--- src/rtl/reg_file.sv ---
// reg_file: 32 x 32-bit register file for the write-back stage.
//   clk         system clock, rising-edge updates
//   rst_n       asynchronous active-low reset, clears registers and counter
//   RegWrite    write enable
//   write_reg   destination index, write_data the value to commit
//   read_reg1/2 combinational read ports -> read_data1/2 (optionally write-first)
//   dbg_addr    debug read port -> dbg_data, always the stored value
//   wr_count    committed writes since reset, wraps silently
module reg_file #(
  parameter bit BYPASS = 1'b1
) (
  input  logic        clk,
  input  logic        rst_n,
  input  logic        RegWrite,
  input  logic [4:0]  write_reg,
  input  logic [31:0] write_data,
  input  logic [4:0]  read_reg1,
  input  logic [4:0]  read_reg2,
  output logic [31:0] read_data1,
  output logic [31:0] read_data2,
  input  logic [4:0]  dbg_addr,
  output logic [31:0] dbg_data,
  output logic [31:0] wr_count
);
  logic [31:0] regs_q [1:31];
  logic [31:0] regs_d [1:31];
  logic [31:0] wr_count_q, wr_count_d;
  logic        we;
  logic        byp1, byp2;
  // index 0 never commits and never counts
  assign we = RegWrite && (write_reg != 5'd0);
  always_comb begin
    regs_d     = regs_q;
    wr_count_d = wr_count_q;
    if (we) begin
      regs_d[write_reg] = write_data;
      wr_count_d        = wr_count_q + 32'd1;
    end
  end
  always_ff @(posedge clk or negedge rst_n) begin
    if (!rst_n) begin
      regs_q     <= '{default: 32'd0};
      wr_count_q <= 32'd0;
    end else begin
      regs_q     <= regs_d;
      wr_count_q <= wr_count_d;
    end
  end
  function automatic logic [31:0] stored(input logic [4:0] a);
    return (a == 5'd0) ? 32'd0 : regs_q[a];
  endfunction
  // bypass is suppressed while reset is held so outputs stay at zero
  assign byp1 = BYPASS && rst_n && we && (read_reg1 == write_reg);
  assign byp2 = BYPASS && rst_n && we && (read_reg2 == write_reg);
  assign read_data1 = byp1 ? write_data : stored(read_reg1);
  assign read_data2 = byp2 ? write_data : stored(read_reg2);
  assign dbg_data   = stored(dbg_addr);
  assign wr_count   = wr_count_q;
endmodule

--- config.mk ---
export PLATFORM = ihp-sg13g2
export DESIGN_NAME = reg_file
export DESIGN_NICKNAME = d
export VERILOG_FILES = /design/src/rtl/reg_file.sv
export SDC_FILE = /design/constraint.sdc
export NUM_CORES = 2
export LEC_CHECK = 0
export BUFFER_PORTS_ARGS = -buffer_cell sg13g2_buf_1
export CAP_MARGIN = 15
export CORE_UTILIZATION = 40
export DETAILED_ROUTE_END_ITERATION = 10
export REMOVE_ABC_BUFFERS = 1
export SYNTH_ARGS = -nofsm -noshare
export SYNTH_HDL_FRONTEND = slang
export SYNTH_SLANG_ARGS = --single-unit
--- constraint.sdc ---
create_clock -name clk -period 1.9 [get_ports clk]
set_input_delay 0.475 -clock clk [delete_from_list [all_inputs] [get_ports clk]]
set_output_delay 0.475 -clock clk [all_outputs]
set_load 0.02 [all_outputs]
### Yosys cells after proc, flatten, opt, wreduce, memory -nomap -nowiden

Cells that the tools add are included.

* bits in registers: 1024
* bits in latches: 0
* RAM bits: 0
* memory bits (read-only): 0
* output and inout bits: 128
* logic and storage cells: 70
* memories: 0

* $add $sub $neg: 1
* $mul: 0
* divide/modulo/power cells: 0
* magnitude comparators: 5
* equal/unequal tests: 2
* shift-type cells: 0
* mux-type cells: 17
* bitwise logic cells: 4
* reduce and logical (&&, ||, !) cells: 9

Operator list (count)
* $bwmux W992: 1
* $bmux W32 S5: 3
* $mux W32: 12
* $demux W32 S5: 1
* $add A32 B1 Y32 const B: 1
* $ge A6 B6 Y1 const B: 4
* $not A5 Y6: 4
* $logic_not A5 Y1: 3
* $eq A5 B5 Y1: 2
* $lt A6 B1 Y1 const B: 1
* $logic_and A1 B1 Y1: 5
* $reduce_bool A5 Y1: 1

### Logic depth before layout (Yosys ltp)

* depth in word-level cells: 6
* mapped depth: 10
* depth with buffers taken out: 6

### Worst setup path after synthesis

No wires, ideal clock.

* path kind: input port to output port
* start: in read_reg1[2]
* end: out read_data1[27]
* arrival: 1.586 ns
* path slack: -0.161 ns
* cell stages on the path: 8
* buffers on the path: 4
* cell sequence: buf_2 > buf_8 > buf_4 > buf_4 > mux4_1 > a221oi_1 > or2_1 > nand3_1

* word-level cells in the longest chain between the ends: 6
* elaborated cells on any way between the ends: 9
* classes of those cells: eq/ne (1); mux (5); bitwise (1); reduce/logical (2)

Ends and longest elaborated chain
* start, declared: RTL line 17 `input logic [4:0] read_reg1,`
* $not A5 Y6 (implied by the code): RTL line 50 `return (a == 5'd0) ? 32'd0 : regs_q[a];`
* $bmux W32 S5: RTL line 50
* $mux W32 (implied by the code) (2 in a row): RTL line 50
* $mux W32: RTL line 50
* $mux W32 *: RTL line 55 `assign read_data1 = byp1 ? write_data : stored(read_reg1);`
* end, declared: RTL line 19 `output logic [31:0] read_data1,`

Mark *: on every way between the ends. The rest lies on a longest branch, timed or not. The select of a mux whose other input is x is not followed.

### Worst setup path after layout

* start: in read_reg2[0]
* end: out read_data2[27]

* word-level cells in the longest chain between the ends: 6
* elaborated cells on any way between the ends: 9
* classes of those cells: eq/ne (1); mux (5); bitwise (1); reduce/logical (2)

Ends and longest elaborated chain
* start, declared: RTL line 18 `input logic [4:0] read_reg2,`
* $not A5 Y6 (implied by the code): RTL line 50
* $bmux W32 S5: RTL line 50
* $mux W32 (implied by the code) (2 in a row): RTL line 50
* $mux W32: RTL line 50
* $mux W32 *: RTL line 56 `assign read_data2 = byp2 ? write_data : stored(read_reg2);`
* end, declared: RTL line 20 `output logic [31:0] read_data2,`

Marked as above.

==> reports/qor.csv <==
stage,metric,value,unit
clock_network,cts_hold_buf,0,
power,leakage,10.2,µW
finish,n_antenna_cell,0,
timing,setup_tns,-33.03,ns
global_route,grt_pass1_wl,498000,µm
timing,worst_slack,-0.529,ns
worst_hold_path,min_path_type,flop to flop,
worst_setup_path,cp_max_fo,6,
worst_setup_path,cp.required,1.42,ns
timing,skew,0.00668,ns
floorplan,core,0.290,mm²
placed_design,dp_slack,-1.09,ns
clock_network,cts_buffers,177,
worst_setup_path,cp-start-kind,input pin,
timing,grt_setup_unrepaired,yes,
timing,final-hold-violation-count,0,
finish,post-route-util,0.532,
power,irDropWorstVdd,9.00,mV
route,routed_wl,367000,µm
timing,drv_fanout,1,
finish,fin_cells,6571,
finish,fillers,14249,
clock_network,tritoncts,done,
floorplan,ios,183,
route,drt-initial-drc-count,4608,
route,drc,0,
global_route,grt_max_degree,17,
synth,postSynthCellCount,5041,
placed_design,placed_cells,6158,
timing,max_freq,412,MHz
synth,syn-cell-area,0.117,mm²
finish,drive_above_1_share,0.248,
clock_network,h-tree-depth,5,
timing,period_share,1.28,
global_route,grt_overflow_total,0,
timing,setup_viol_count_final,96,
finish,stdcell_area,0.154,mm²
synth,seq_area_frac_synth,0.430,
route,drtPass1Iterations,5,
global_route,grt_pass1_vias,52418,
finish,nets,6628,
floorplan,start_util,0.403,
floorplan,dieArea,0.330,mm²
floorplan,taps,0,
clock_network,path_clk_slew,0.02,ns
floorplan,die_w,575,µm
timing,slew_headroom,0.818,
worst_setup_path,worstSetupPathType,input pin to output port,
timing,fin_crit,2.43,ns
placed_design,gp_congestion,0.532,
worst_setup_path,critPathArrivalTime,1.95,ns
worst_setup_path,end_kind,output port,
route,vias,53071,
route,wl_per_cell,55.8,µm
floorplan,die_y,575,µm
global_route,grt_antenna_before_repair,0,
route,antenna_left,0,
outcome,violations,"max-fanout violations, negative setup slack",
outcome,status,"finished, violations left",
placed_design,place.detailed.hpwl,277000,µm
power,powerDensity,468,mW/mm²
synth,ys_warn_count,1,
clock_network,clock-sinks,1024,
placed_design,portBuffers,182,
synth,syn_avg_cell_area,23.1,µm²
job,max_cap_violations,0,
timing,slew_viol_final,0,
synth,ys_ff_latch,1024,
placed_design,dpl_cell_area,0.133,mm²
route,viasPerCell,8.08,
floorplan,rows,142,
clock_network,clockRootBuffer,buf_16,
finish,syn2layout_area_growth,32.1,%
timing,tightest_slew,0.457,ns
synth,ys_types,37,
clock_network,worstSkewPairLatency,0.43,ns
clock_network,cts.path.max_buffers,4,
global_route,gr-usage-all-layers,0.136,
==> kinds of logic after synthesis <==
family | synth area share
compound gates | 0.0632
flops | 0.430
simple gates | 0.0576
mux | 0.386
buf+inv | 0.0576
xor+xnor | 0.00523
==> per-stage QoR <==
stage	hold WS, ns	total power, µW
after floorplan	0.280	43700
after global placement	0.264	49100
after detailed placement	0.268	49400
after CTS	0.236	71000
after global routing	0.230	73600
final	0.274	72000
==> final timing paths <==
path	slack, ns	start	endpoint	cells past startpoint
worst max-delay path	-0.53	read_reg2[0]	read_data2[27]	13
worst min-delay path	0.27	wr_count[31]	wr_count[31]	1
worst max register to register	0.39	wr_count[3]	wr_count[30]	7
worst min register to register	0.27	wr_count[31]	wr_count[31]	1
max in group asynchronous	0.15	rst_n	regs_q[371]	8
min in group asynchronous	0.48	rst_n	regs_q[772]	3
==> cell usage in the layout, fill, tap and decap left out, drive strengths merged, types with 8 or more instances in the layout <==
cell    count
a221oi    153
nand2     167
nor4       30
mux2     1237
a22oi     121
o21ai     222
xor2       18
nand3      61
inv        55
mux4      592
nand2b    123
dfrbpq   1024
and3        8
nor3       78
buf      2155
or2        11
and4        8
nand4      16
nor2      195
and2       21
a21oi     144
xnor2      24
a21o       40
nor2b      61
==> what timing repair did <==
item,CTS,global route
endpoints found under the setup margin,96,96
pin swaps,261,233
gates resized for setup,833,386
setup buffers,169,140
==> flip-flops by register name, indices dropped and copies added (netlist names) <==
name      flops
wr_count     32
regs_q      992
==> final cells by class <==
type                       count  area, µm²  area share
multi-input combinational   3337      60900       0.395
sequential                  1024      50200       0.326
timing repair buffer        1978      34600       0.224
clock buffer                 177       8030      0.0521
inverter                      55        332     0.00216
==> worst max-delay path, stage by stage <==
cell and delay [ns]:
buf_16 0.06, buf_16 0.07, buf_16 0.08, buf_16 0.08, buf_1 0.08, buf_8 0.08, buf_16 0.07, mux4_1 0.22
nor2_2 0.04, a221oi_1 0.18, mux4_1 0.29, mux2_1 0.14, buf_8 0.08
==> report_power, final <==
part | total [µW] | switching [µW] | internal (µW)
registers | 37600 | 2990 | 34600
clock network | 20800 | 7210 | 13600
logic | 13700 | 5310 | 8370
total | 72000 | 15500 | 56500
==> layer usage <==
layer   wire [µm]  part of all wire  global-route usage  vias up
Metal4      22500             0.061             0.00922       81
Metal2     172000              0.47               0.309    26612
Metal1          -                 -                   -    23798
Metal5       1290            0.0035            0.000911        -
Metal3     171000              0.47               0.233     2580
==> cells in the mapped netlist, drive strengths merged <==
cell	n	share of area
a21o	40	0.0044
a21oi	144	0.011
a221oi	153	0.019
a22oi	121	0.011
and2	21	0.0016
and3	8	0.00087
and4	8	0.0010
buf	625	0.055
dfrbpq	1024	0.43
inv	55	0.0026
mux2	1237	0.19
mux4	592	0.19
nand2	167	0.010
nand2b	123	0.0096
nand3	61	0.0047
nand3b	2	0.00022
nand4	16	0.0015
nor2	195	0.012
nor2b	61	0.0047
nor3	78	0.0063
nor4	30	0.0030
o21ai	222	0.017
or2	11	0.00086
or3	4	0.00044
or4	1	0.00012
xnor2	24	0.0030
xor2	18	0.0022
Note: power is estimated with default switching activity, not from simulation.
